### config.mk
export PLATFORM = asap7
export DESIGN_NAME = mpx_bridge_flat
export DESIGN_NICKNAME = d
export VERILOG_FILES = /design/src/rtl/mpx_bridge_pkg.sv /design/src/rtl/mpx_bridge_if.sv /design/src/rtl/mpx_wait_counter.sv /design/src/rtl/mpx_bridge.sv /design/src/flat_wrapper.sv
export SDC_FILE = /design/constraint.sdc
export NUM_CORES = 1
export LEC_CHECK = 0
export ABC_AREA = 1
export BUFFER_PORTS_ARGS = -buffer_cell BUFx2_ASAP7_75t_R
export CAP_MARGIN = 5
export CORE_ASPECT_RATIO = 2
export CORE_MARGIN = 1.2
export CORE_UTILIZATION = 45
export CORNER = BC
export DETAILED_ROUTE_END_ITERATION = 7
export PLACE_DENSITY = 0.76
export SLEW_MARGIN = 10
export SYNTH_ARGS = -nofsm -noshare
export SYNTH_HDL_FRONTEND = slang
export SYNTH_HIERARCHICAL = 1
export SYNTH_MINIMUM_KEEP_SIZE = 0
export SYNTH_SLANG_ARGS = --single-unit
export TNS_END_PERCENT = 50
### constraint.sdc
# times in ps, capacitances in fF
create_clock -name clk -period 200 [get_ports clk]
set_input_delay 20 -clock clk [delete_from_list [all_inputs] [get_ports clk]]
set_output_delay 20 -clock clk [all_outputs]
set_load 1 [all_outputs]
### src/rtl/mpx_bridge_pkg.sv
// Shared types and limits for the multiplexed 16-to-8-bit bus bridge.
package mpx_bridge_pkg;

    typedef enum logic [1:0] {
        IDLE  = 2'd0,
        BYTE1 = 2'd1,
        BYTE2 = 2'd2,
        DONE  = 2'd3
    } state_t;

    localparam int WAIT_MAX = 15;

    // Wait counter width: enough for WAIT_CYCLES, never narrower than one bit.
    function automatic int cnt_width(input int wait_cycles);
        if (wait_cycles < 1) return 1;
        return $clog2(wait_cycles + 1);
    endfunction

endpackage

### src/rtl/mpx_bridge_if.sv
// CPU-side and 8-bit-side signal bundle of the bridge; word data is MSB-first (bit 0 = MSB).
interface mpx_bridge_if;
    logic        clk_en;
    logic        start;
    logic        memen;
    logic        we;
    logic        sysrdy;
    logic [0:15] q;
    logic [0:7]  d8;
    logic        memen8;
    logic        a15;
    logic [0:7]  q8;
    logic [0:15] d;
    logic        ready;

    modport slave (
        input  clk_en, start, memen, we, sysrdy, q, d8,
        output memen8, a15, q8, d, ready
    );

    modport master (
        output clk_en, start, memen, we, sysrdy, q, d8,
        input  memen8, a15, q8, d, ready
    );
endinterface

### src/rtl/mpx_wait_counter.sv
// Loadable down-counter that inserts wait ticks into each 8-bit byte cycle.
module mpx_wait_counter #(
    parameter int CNT_W = 1
) (
    input  logic             clk,
    input  logic             reset,
    input  logic             en,
    input  logic             load,
    input  logic [CNT_W-1:0] load_val,
    input  logic             dec,
    output logic             zero
);

    logic [CNT_W-1:0] count;

    always_ff @(posedge clk) begin
        if (reset) begin
            count <= '0;
        end else if (en) begin
            if (load) begin
                count <= load_val;
            end else if (dec && count != '0) begin
                count <= count - 1'b1;
            end
        end
    end

    assign zero = (count == '0);

endmodule

### src/rtl/mpx_bridge.sv
// Splits a 16-bit CPU access into two 8-bit bus cycles with wait states.
// Optional MPX_BRIDGE_TURBO_EN adds a turbo input that skips the wait ticks.
module mpx_bridge
    import mpx_bridge_pkg::*;
#(
    parameter int WAIT_CYCLES = 4,
    parameter bit BYTE_FIRST  = 1'b1
) (
    input  logic clk,
    input  logic reset,
`ifdef MPX_BRIDGE_TURBO_EN
    input  logic turbo,
`endif
    mpx_bridge_if.slave bus
);

    localparam int CNT_W = cnt_width(WAIT_CYCLES);

    if (WAIT_CYCLES < 0 || WAIT_CYCLES > WAIT_MAX) begin : g_bad_wait
        $error("mpx_bridge: WAIT_CYCLES out of range");
    end

    state_t           state;
    state_t           state_nxt;
    logic             access_go;
    logic             busy;
    logic             zero;
    logic             byte_done;
    logic             cnt_load;
    logic             cnt_dec;
    logic [CNT_W-1:0] load_val;
    logic             we_r;
    logic [0:15]      d_r;
    logic             memen8;
    logic             a15;
    logic             ready;

    assign access_go = bus.start & bus.memen;
    assign busy      = (state == BYTE1) || (state == BYTE2);
    assign byte_done = busy & bus.memen & zero & bus.sysrdy;

    always_ff @(posedge clk) begin
        if (reset) begin
            state <= IDLE;
        end else if (bus.clk_en) begin
            state <= state_nxt;
        end
    end

    // Dropping memen mid-access abandons it; dropping it in DONE re-arms the bridge.
    always_comb begin
        state_nxt = state;
        unique case (state)
            IDLE:  if (access_go) state_nxt = BYTE1;
            BYTE1: if (!bus.memen) state_nxt = IDLE;
                   else if (byte_done) state_nxt = BYTE2;
            BYTE2: if (!bus.memen) state_nxt = IDLE;
                   else if (byte_done) state_nxt = DONE;
            DONE:  if (!bus.memen) state_nxt = IDLE;
            default: state_nxt = IDLE;
        endcase
    end

    always_comb begin
        memen8 = 1'b0;
        a15    = BYTE_FIRST;
        ready  = 1'b1;
        unique case (state)
            IDLE:  ready = ~access_go;
            BYTE1: begin
                memen8 = 1'b1;
                ready  = 1'b0;
            end
            BYTE2: begin
                memen8 = 1'b1;
                ready  = 1'b0;
                a15    = ~BYTE_FIRST;
            end
            DONE:  ready = 1'b1;
            default: ready = 1'b1;
        endcase
    end

    // Counter loads at access start and again at the BYTE1->BYTE2 handover.
    assign cnt_load = ((state == IDLE) && access_go) || ((state == BYTE1) && byte_done);
    assign cnt_dec  = busy & ~zero;

`ifdef MPX_BRIDGE_TURBO_EN
    assign load_val = turbo ? '0 : WAIT_CYCLES[CNT_W-1:0];
`else
    assign load_val = WAIT_CYCLES[CNT_W-1:0];
`endif

    mpx_wait_counter #(
        .CNT_W (CNT_W)
    ) u_wait (
        .clk      (clk),
        .reset    (reset),
        .en       (bus.clk_en),
        .load     (cnt_load),
        .load_val (load_val),
        .dec      (cnt_dec),
        .zero     (zero)
    );

    always_ff @(posedge clk) begin
        if (reset) begin
            we_r <= 1'b0;
            d_r  <= '1;
        end else if (bus.clk_en) begin
            if ((state == IDLE) && access_go) we_r <= bus.we;
            if (byte_done && !we_r) begin
                if (a15) d_r[8:15] <= bus.d8;
                else     d_r[0:7]  <= bus.d8;
            end
        end
    end

    assign bus.memen8 = memen8;
    assign bus.a15    = a15;
    assign bus.ready  = ready;
    assign bus.d      = d_r;
    assign bus.q8     = a15 ? bus.q[8:15] : bus.q[0:7];

endmodule

### src/flat_wrapper.sv
// flat-port wrapper written by rule: the top's interface ports become plain ports
module mpx_bridge_flat import mpx_bridge_pkg::*;
#(
    parameter int WAIT_CYCLES = 4,
    parameter bit BYTE_FIRST  = 1'b1
)
  (clk, reset, bus_clk_en, bus_start, bus_memen, bus_we, bus_sysrdy, bus_q, bus_d8, bus_memen8, bus_a15, bus_q8, bus_d, bus_ready);
  mpx_bridge_if bus_i ();
  input  logic clk;
  input  logic reset;
  input wire logic [$bits(bus_i.clk_en)-1:0] bus_clk_en;
  input wire logic [$bits(bus_i.start)-1:0] bus_start;
  input wire logic [$bits(bus_i.memen)-1:0] bus_memen;
  input wire logic [$bits(bus_i.we)-1:0] bus_we;
  input wire logic [$bits(bus_i.sysrdy)-1:0] bus_sysrdy;
  input wire logic [$bits(bus_i.q)-1:0] bus_q;
  input wire logic [$bits(bus_i.d8)-1:0] bus_d8;
  output wire logic [$bits(bus_i.memen8)-1:0] bus_memen8;
  output wire logic [$bits(bus_i.a15)-1:0] bus_a15;
  output wire logic [$bits(bus_i.q8)-1:0] bus_q8;
  output wire logic [$bits(bus_i.d)-1:0] bus_d;
  output wire logic [$bits(bus_i.ready)-1:0] bus_ready;
  assign bus_i.clk_en = bus_clk_en;
  assign bus_i.start = bus_start;
  assign bus_i.memen = bus_memen;
  assign bus_i.we = bus_we;
  assign bus_i.sysrdy = bus_sysrdy;
  assign bus_i.q = bus_q;
  assign bus_i.d8 = bus_d8;
  assign bus_memen8 = bus_i.memen8;
  assign bus_a15 = bus_i.a15;
  assign bus_q8 = bus_i.q8;
  assign bus_d = bus_i.d;
  assign bus_ready = bus_i.ready;
  mpx_bridge #(.WAIT_CYCLES(WAIT_CYCLES), .BYTE_FIRST(BYTE_FIRST)) u_core (.clk(clk), .reset(reset), .bus(bus_i));
endmodule
==> results.toml, run 1 <==
[routing]
route.m3.wl_um = 258
via_per_inst = 5.26
drt-m2-wl_um = 145
wl_m4_um = 32
wl_per_cell_um = 1.39
num_vias = 1767
dr.first_iter.drc_count = 11
wl_um = 467
drcViolationCount = 0
final_antenna_net_count = 0
firstDrtPassIters = 2

[synth]
syn_avg_cell_area_um2 = 0.118
synth-seq-area-share = 0.293
ys_types = 25
synth_ff_type = "DFFHQNx1"
synthCells = 186
async_reset_ff_frac = 0
ys_seq_elements = 22
synth_area_um2 = 21.9
yosys_warnings = 34

[die]
fp.dieH_um = 12.3
start_util = 0.476
die_area_um2 = 89.8
num_rows = 35
die_x_um = 7.33
ios = 58
core_um2 = 45.9

[setup_path]
critPathArrivalTime_ps = 221
slowest_stage = "DFFHQNx1"
start_kind = "register"
path_buf_inv = 3
cp-end-kind = "register"
path_max_fanout = 5
crit_type = "reg -> reg"
crit_path_max_incr_delay_ps = 45
crit_top_cell = "AOI21x1"
worstPathCellList = "BUFx3 > XOR2x2 > NAND3x2 > INVx2 > AO21x2 > BUFx6f > AOI21x1 > OAI21x1 > AOI21x1"
cp.required_ps = 227
cp_top_family = "compound AO/OA/AOI/OAI gates"

[timing]
fin_ws_ps = 5.34
maxSlewHeadroom = 0.674
min_period_over_period = 0.973
period_minus_slack_ps = 195
hold_violations = 0
setup_viol = 0
finClkSkew_ps = 3.32
max_slew.worst_pin.slew_ps = 104
timing.hold.ws_ps = 7.98
max_freq_mhz = 5140
final_max_slew_viol_count = 0

[placement]
post-place-ws_ps = 1.48
dpl.hpwl_um = 391
gp_congestion = 0.478
io_buffers = 57
numPlacedInstances = 318

[grt]
grt_usage = 0.0660
grt_pass1_vias = 1827
grt-ovfl-total = 0
grt_pass1_wl_um = 766
grt_max_degree = 23

[cells_and_area]
fillCellCount = 261
fin_util = 0.661
layout.cells.non_filler = 336
nets = 298
final_common_cell = "BUFx2"
area_delta_synth_final_pct = 38.8
final_cell_mix = "BUFx2 (69), INVx1 (26), AOI21x1 (26), NAND2x1 (25), OAI21x1 (24)"
drive_above_1_share = 0.410
diodes = 0

[power]
vdd_drop_max_mv = 4.65
p_leak_nw = 19.4
p_per_area_nw_per_um2 = 12100
fin_total_pwr_w = 0.000367

[clock_network]
ctsRootBufferMaster = "BUFx2"
cts_buffer_depth = 2
clk_latency_ps = 36
cts.sink_count = 22
cts_tree = "done"
cts_max_level = 1
clkTransAtPathRegs_ps = 29
cts_buffers = 3

[status]
status = "finished clean"

[job]
cap_violations = 0

[hold_path]
hp-class = "in -> reg"
cells in the mapped netlist (3+ instances only):
library cell / n / area share
INVx1: 28 / 0.056
AOI21x1: 26 / 0.14
NAND2x1: 25 / 0.10
OAI21x1: 24 / 0.13
DFFHQNx1: 22 / 0.29
AO21x1: 12 / 0.048
AND3x1: 9 / 0.036
NOR2x1: 8 / 0.032
BUFx2: 4 / 0.013
INVx2: 4 / 0.011
AND2x2: 3 / 0.012
NAND2x2: 3 / 0.020
NOR3x1: 3 / 0.022
metrics by stage:
stage	area (um^2)	setup TNS (ps)
after CTS	29.9	0
after floorplan	22.1	-20.2
after detailed placement	28.7	0
after global routing	30.4	-1.01
after global placement	28.7	0
final	30.4	0
report_power, final:
| part | internal [W] | leakage, nW | switching [W] | total [W] |
|---|---|---|---|---|
| registers | 0.000170 | 3.05 | 0.00000255 | 0.000172 |
| clock network | 0.0000325 | 0.217 | 0.0000528 | 0.0000853 |
| logic | 0.0000509 | 16.2 | 0.0000584 | 0.000109 |
| total | 0.000253 | 19.4 | 0.000114 | 0.000367 |
worst paths after layout:
path         slack, ps                    startpoint  cells past startpoint                                   to
max                  5  u_core/state[0]$_SDFFE_PP0P_                      9  u_core/u_wait/count[1]$_SDFFE_PP0P_
min reg2reg         43  u_core/bus.d[3]$_SDFFE_PP1P_                      3         u_core/bus.d[3]$_SDFFE_PP1P_
max reg2reg          5  u_core/state[0]$_SDFFE_PP0P_                      9  u_core/u_wait/count[1]$_SDFFE_PP0P_
min                  8                     bus_d8[4]                      4        u_core/bus.d[11]$_SDFFE_PP1P_
flip-flops by register name (all words and copies together) (netlist names):
signal,count
u_core/state,2
u_core/we_r,1
u_core/u_wait/count,3
u_core/bus.d,16
final cells by class:
cell class / instances / area [um^2] / share of cell area
multi-input combinational: 122 / 13.3 / 0.439
timing repair buffer: 82 / 6.50 / 0.214
sequential: 22 / 6.44 / 0.212
tap: 70 / 2.04 / 0.0672
inverter: 32 / 1.52 / 0.0500
clock buffer: 4 / 0.335 / 0.0110
tie: 3 / 0.131 / 0.00432
timing repair inverter: 1 / 0.0583 / 0.00192
cell families (layout without fill, tap and decap cells):
group / after synthesis / in the layout / synth area share
other: 2 / 3 / 0.00400
xor gates and xnor gates: 2 / 2 / 0.0153
DFF: 22 / 22 / 0.293
buffers and inverters: 40 / 119 / 0.102
and+or+nand+nor: 56 / 56 / 0.261
AOI/OAI and AO/OA: 64 / 64 / 0.324
worst min-delay path, delay by kind of cell:
family | cells | cell delay (ps)
simple gates | 1 | 6
buf+inv | 2 | 25
compound gates | 1 | 7
routing by layer:
metal | part of all wire | GRT usage | vias up
M5 | 0.066 | 0.0305 | 0
M6 | 0 | 0 | 0
M3 | 0.55 | 0.153 | 78
M1 | - | - | 750
M2 | 0.31 | 0.111 | 905
M4 | 0.069 | 0.0213 | 34
M7 | 0 | 0 | -
timing repair:
item / CTS / global route
setup buffers: 2 / 2
pin swaps: 0 / 1
hold buffers: 9 / 0
endpoints found under the setup margin: 8 / 23
cloned: 0 / 1
gates resized for setup: 1 / 5
hold endpoints to repair: 17 / 0
(Power assumes the default switching activity.)
==> run 2, diff against run 1 <==
--- a/config.mk
+++ b/config.mk
@@ -9,11 +9,10 @@
 export BUFFER_PORTS_ARGS = -buffer_cell BUFx2_ASAP7_75t_R
 export CAP_MARGIN = 5
 export CORE_ASPECT_RATIO = 2
-export CORE_MARGIN = 1.2
 export CORE_UTILIZATION = 45
 export CORNER = BC
 export DETAILED_ROUTE_END_ITERATION = 7
-export PLACE_DENSITY = 0.76
+export PLACE_DENSITY = 0.69
 export SLEW_MARGIN = 10
 export SYNTH_ARGS = -nofsm -noshare
 export SYNTH_HDL_FRONTEND = slang
==> constraint.sdc (replaced) <==
# times in ps, capacitances in fF
create_clock -name clk -period 195 [get_ports clk]
set_input_delay 19.5 -clock clk [delete_from_list [all_inputs] [get_ports clk]]
set_output_delay 19.5 -clock clk [all_outputs]
set_load 1 [all_outputs]
==> run 2 against run 1 <==
Total power rose by 2.8%. Critical endpoint unchanged. First-iteration DRC count rose by 55%. Highest routed layer unchanged. Combinational power rose by 11%. Clock-buffer cell count fell by 1. Clock power fell by 6.2%. Sequential power rose by 3%.
==> results.toml, run 2 (synthesis gave the netlist of run 1 again) <==
[grt]
grt_usage = 0.0675
grt_pass1_vias = 1773
grt_pass1_wl_um = 729
grt-ovfl-total = 0
grt_max_degree = 23

[setup_path]
crit_type = "reg -> reg"
slowest_stage = "DFFHQNx2"
critPathArrivalTime_ps = 223
cp.required_ps = 224
path_max_fanout = 6
cp-end-kind = "register"
worstPathCellList = "NAND3x1 > INVx1 > AND2x4 > NAND3x2 > INVx2 > AO21x1 > BUFx6f > INVx4 > NOR2x2 > AOI21x1 > NAND2x1 > AOI21x1"
path_buf_inv = 4
start_kind = "register"
crit_top_cell = "AOI21x1"
crit_path_max_incr_delay_ps = 48
cp_top_family = "simple AND/OR/NAND/NOR gates"

[placement]
numPlacedInstances = 322
dpl.hpwl_um = 366
gp_congestion = 0.502
io_buffers = 57

[routing]
firstDrtPassIters = 2
via_per_inst = 5.21
wl_m4_um = 45
dr.first_iter.drc_count = 17
drcViolationCount = 0
final_antenna_net_count = 0
wl_um = 454
route.m3.wl_um = 214
wl_per_cell_um = 1.31
num_vias = 1801
drt-m2-wl_um = 175

[power]
vdd_drop_max_mv = 4.19
p_per_area_nw_per_um2 = 12200
p_leak_nw = 20.1
fin_total_pwr_w = 0.000377

[status]
status = "finished clean"

[die]
die_area_um2 = 82.2
start_util = 0.463
die_x_um = 6.93
num_rows = 36
core_um2 = 47.2
ios = 58
fp.dieH_um = 11.9

[clock_network]
cts_tree = "done"
clk_latency_ps = 35
cts_buffers = 3
ctsRootBufferMaster = "BUFx2"
cts_max_level = 1
clkTransAtPathRegs_ps = 32
cts_buffer_depth = 2
cts.sink_count = 22

[timing]
max_slew.worst_pin.slew_ps = 101
min_period_over_period = 0.997
finClkSkew_ps = 2.66
timing.hold.ws_ps = 6.15
rsz0062_at_grt = "yes"
period_minus_slack_ps = 194
final_max_slew_viol_count = 0
hold_violations = 0
maxSlewHeadroom = 0.686
max_freq_mhz = 5140
setup_viol = 0

[cells_and_area]
drive_above_1_share = 0.423
area_delta_synth_final_pct = 41.7
layout.cells.non_filler = 346
diodes = 0
final_common_cell = "BUFx2"
fillCellCount = 269
fin_util = 0.656
nets = 306
final_cell_mix = "BUFx2 (69), INVx1 (26), AOI21x1 (26), NAND2x1 (25), OAI21x1 (24)"
largest_reg_flops = 16

[hold_path]
hp-class = "in -> reg"

[job]
cap_violations = 0
## run 2: cell count changes in the layout (fill, tap and decap cells not counted), sizes merged
cell	change
INV	+1
BUF	+7
## run 2: worst min-delay path, delay by kind of cell
family                 cells  cell delay (ps)
and+or+nand+nor            1                6
AOI/OAI and AO/OA          1                7
buffers and inverters      2               25
## run 2: final timing paths
kind	slack (ps)	cells after the start	endpoint	start
max	0.6	12	u_core/u_wait/count[1]$_SDFFE_PP0P_	u_core/u_wait/count[1]$_SDFFE_PP0P_
min	6	4	u_core/bus.d[13]$_SDFFE_PP1P_	bus_d8[2]
max reg2reg	0.6	12	u_core/u_wait/count[1]$_SDFFE_PP0P_	u_core/u_wait/count[1]$_SDFFE_PP0P_
min reg2reg	43	3	u_core/bus.d[15]$_SDFFE_PP1P_	u_core/bus.d[15]$_SDFFE_PP1P_
## run 2: stage by stage
step	setup TNS (ps)	area [um^2]	setup WS, ps
after floorplan	-34.6	22.1	-15.2
final	0	31.0	0.598
after global routing	-13.6	31.0	-6.36
after CTS	0	30.2	0.0863
after global placement	0	29.0	3.49
after detailed placement	0	29.0	0.278
## run 2: power by group
group          internal (W)   total, W  leakage (nW)  switching, W
sequential         0.000174   0.000177          3.05    0.00000257
combinational     0.0000589   0.000121          16.8     0.0000616
clock             0.0000241  0.0000800         0.179     0.0000560
## run 2: area by class of cell
cell class	count	area (um^2)	area share
clock buffer	3	0.219	0.00706
multi-input combinational	122	13.3	0.429
clock inverter	1	0.0729	0.00235
sequential	22	6.44	0.208
inverter	32	1.52	0.0489
tap	72	2.10	0.0677
timing repair inverter	1	0.0583	0.00188
timing repair buffer	90	7.14	0.230
tie	3	0.131	0.00423
## run 2: repair_timing
| item | CTS | global route |
|---|---|---|
| setup endpoints to repair | 10 | 11 |
| setup buffers | 2 | 9 |
| endpoints found under the hold margin | 17 | 0 |
| hold buffers | 9 | 0 |
| gates resized for setup | 3 | 1 |
| pin swaps | 1 | 3 |
| cloned | 1 | 0 |
## run 2: per-layer routing
layer	track usage	vias to the layer above	share of wire
M3	0.133	105	0.47
M7	0	-	0
M4	0.0235	26	0.099
M2	0.150	904	0.39
M1	-	766	-
M6	0	0	0
M5	0.0224	0	0.037
==> run 3, diff against run 2 <==
--- a/config.mk
+++ b/config.mk
@@ -13,6 +13,7 @@
 export CORNER = BC
 export DETAILED_ROUTE_END_ITERATION = 7
 export PLACE_DENSITY = 0.69
+export RECOVER_POWER = 100
 export SLEW_MARGIN = 10
 export SYNTH_ARGS = -nofsm -noshare
 export SYNTH_HDL_FRONTEND = slang
==> run 3 against run 2 <==
Sequential power barely moved. Clock-buffer cell count did not move. Wire length decreased by 0.22%. Worst hold slack is essentially flat. First-iteration DRC count grew 29%. Via count grew 0.50%. Clock skew is essentially flat. Critical path depth stayed put. Sequential cell count is the same.
==> results.toml, run 3 (synthesis gave the netlist of run 1 again) <==
[die]
die_area_um2 = 82.2
ios = 58
core_um2 = 47.2
start_util = 0.463
die_x_um = 6.93
num_rows = 36
fp.dieH_um = 11.9

[timing]
final_max_slew_viol_count = 0
finClkSkew_ps = 2.68
setup_viol = 0
max_slew.worst_pin.slew_ps = 101
period_minus_slack_ps = 194
min_period_over_period = 0.997
maxSlewHeadroom = 0.686
max_freq_mhz = 5140
timing.hold.ws_ps = 6.15
fin_setup_tns_ps = 0
rsz0062_at_grt = "yes"
hold_violations = 0

[grt]
grt_pass1_wl_um = 729
grt_max_degree = 23
grt-ovfl-total = 0
grt_usage = 0.0675
grt_pass1_vias = 1773

[power]
p_switching_w = 0.000120
pwr-share-comb = 0.319
p_per_area_nw_per_um2 = 12200
switching_share = 0.319
p_seq_frac = 0.469
fin_total_pwr_w = 0.000377
p_leak_nw = 20.0
vdd_drop_max_mv = 4.19
p_int_w = 0.000257
p_clk_frac = 0.212

[setup_path]
r2r-start = "u_core/u_wait/count[1]$_SDFFE_PP0P_"
rrSetupSlack_ps = 0.6
r2r-end = "u_core/u_wait/count[1]$_SDFFE_PP0P_"
crit_type = "reg -> reg"
start_kind = "register"
cp-end-kind = "register"
worstSetupStartpoint = "u_core/u_wait/count[1]$_SDFFE_PP0P_"
reg2reg_depth = 12
path_max_fanout = 6
cp.required_ps = 224
critPathArrivalTime_ps = 223

[cells_and_area]
fin_util = 0.656
area_delta_synth_final_pct = 41.7
drive_above_1_share = 0.423
largest_reg_flops = 16
layout.cells.non_filler = 346
final_common_cell = "BUFx2"
nets = 306
diodes = 0
final_cell_mix = "BUFx2 (70), INVx1 (26), AOI21x1 (26), NAND2x1 (25), OAI21x1 (24)"

[hold_path]
whs_endpoint = "u_core/bus.d[13]$_SDFFE_PP1P_"
hold_depth = 4
hp-start = "bus_d8[2]"
hp-class = "in -> reg"

[routing]
route.m3.wl_um = 214
firstDrtPassIters = 2
drcViolationCount = 0
via_per_inst = 5.23
final_antenna_net_count = 0
wl_per_cell_um = 1.31
drt-m2-wl_um = 175
num_vias = 1810
dr.first_iter.drc_count = 22
wl_um = 453
wl_m4_um = 45

[clock_network]
cts_buffer_depth = 2
ctsRootBufferMaster = "BUFx2"
cts_max_level = 1
cts_tree = "done"
clk_latency_ps = 35
cts_buffers = 3
clkTransAtPathRegs_ps = 32
cts.sink_count = 22

[placement]
gp_congestion = 0.502
numPlacedInstances = 322
dpl.hpwl_um = 366
io_buffers = 57

[job]
cap_violations = 0

[status]
status = "finished clean"
run 3: changes by cell type in the layout (fill, tap and decap cells not counted):
cell	previous run	this run
BUFx2	69	70
BUFx3	20	19
run 3: routing by layer:
metal | up-vias | track usage | part of all wire
M7 | - | 0 | 0
M6 | 0 | 0 | 0
M5 | 0 | 0.0224 | 0.038
M4 | 26 | 0.0235 | 0.099
M3 | 103 | 0.133 | 0.47
M2 | 915 | 0.150 | 0.39
M1 | 766 | - | -
run 3: through the flow:
step | cell area, um^2 | setup slack, ps
floorplan | 22.1 | -15.2
global placement | 29.0 | 3.49
detailed placement | 29.0 | 0.278
CTS | 30.2 | 0.0863
global route | 31.0 | -6.36
finish | 31.0 | 0.586
run 3: repair_timing:
item                                    4_1_cts  5_1_grt
resized for setup                             3        1
endpoints found under the setup margin       10       11
setup buffers                                 2        9
hold buffers                                  9        0
gates cloned                                  1        0
pin swaps                                     1        3
endpoints found under the hold margin        17        0
run 3: worst max-delay path: stages, from the launching register on:
cell	delay (ps)
DFFHQNx2	48
NAND3x1	17
INVx1	12
AND2x4	17
NAND3x2	10
INVx2	7
AO21x1	16
BUFx6f	16
INVx4	7
NOR2x2	8
AOI21x1	10
NAND2x1	9
AOI21x1	9
run 3: worst max path at each step:
stage	depth (start not counted)	end	slack [ps]
2_1_floorplan	12	u_core/u_wait/count[1]$_SDFFE_PP0P_	-15
3_5_place_dp	11	u_core/u_wait/count[1]$_SDFFE_PP0P_	0.3
5_1_grt	12	u_core/u_wait/count[1]$_SDFFE_PP0P_	-6
4_1_cts	12	u_core/u_wait/count[1]$_SDFFE_PP0P_	0.09
3_3_place_gp	11	u_core/u_wait/count[0]$_SDFFE_PP0P_	3
6_report	12	u_core/u_wait/count[1]$_SDFFE_PP0P_	0.6
run 3: power by group through the flow:
stage	Clock [W]	Combinational, W	Sequential [W]
final	0.0000801	0.000121	0.000177
after global routing	0.0000840	0.000126	0.000177
after CTS	0.0000807	0.000112	0.000177
after detailed placement	0	0.000107	0.000184
after global placement	0	0.000106	0.000184
after floorplan	0	0.0000697	0.000186
run 3: cell type report:
cell class	count	area, um^2
Clock buffer	3	0.219
Tap cell	72	2.10
Timing Repair Buffer	90	7.13
Multi-Input combinational cell	122	13.3
Clock inverter	1	0.0729
Inverter	32	1.52
Timing Repair inverter	1	0.0583
Tie cell	3	0.131
Sequential cell	22	6.44
Fill cell	270	16.3
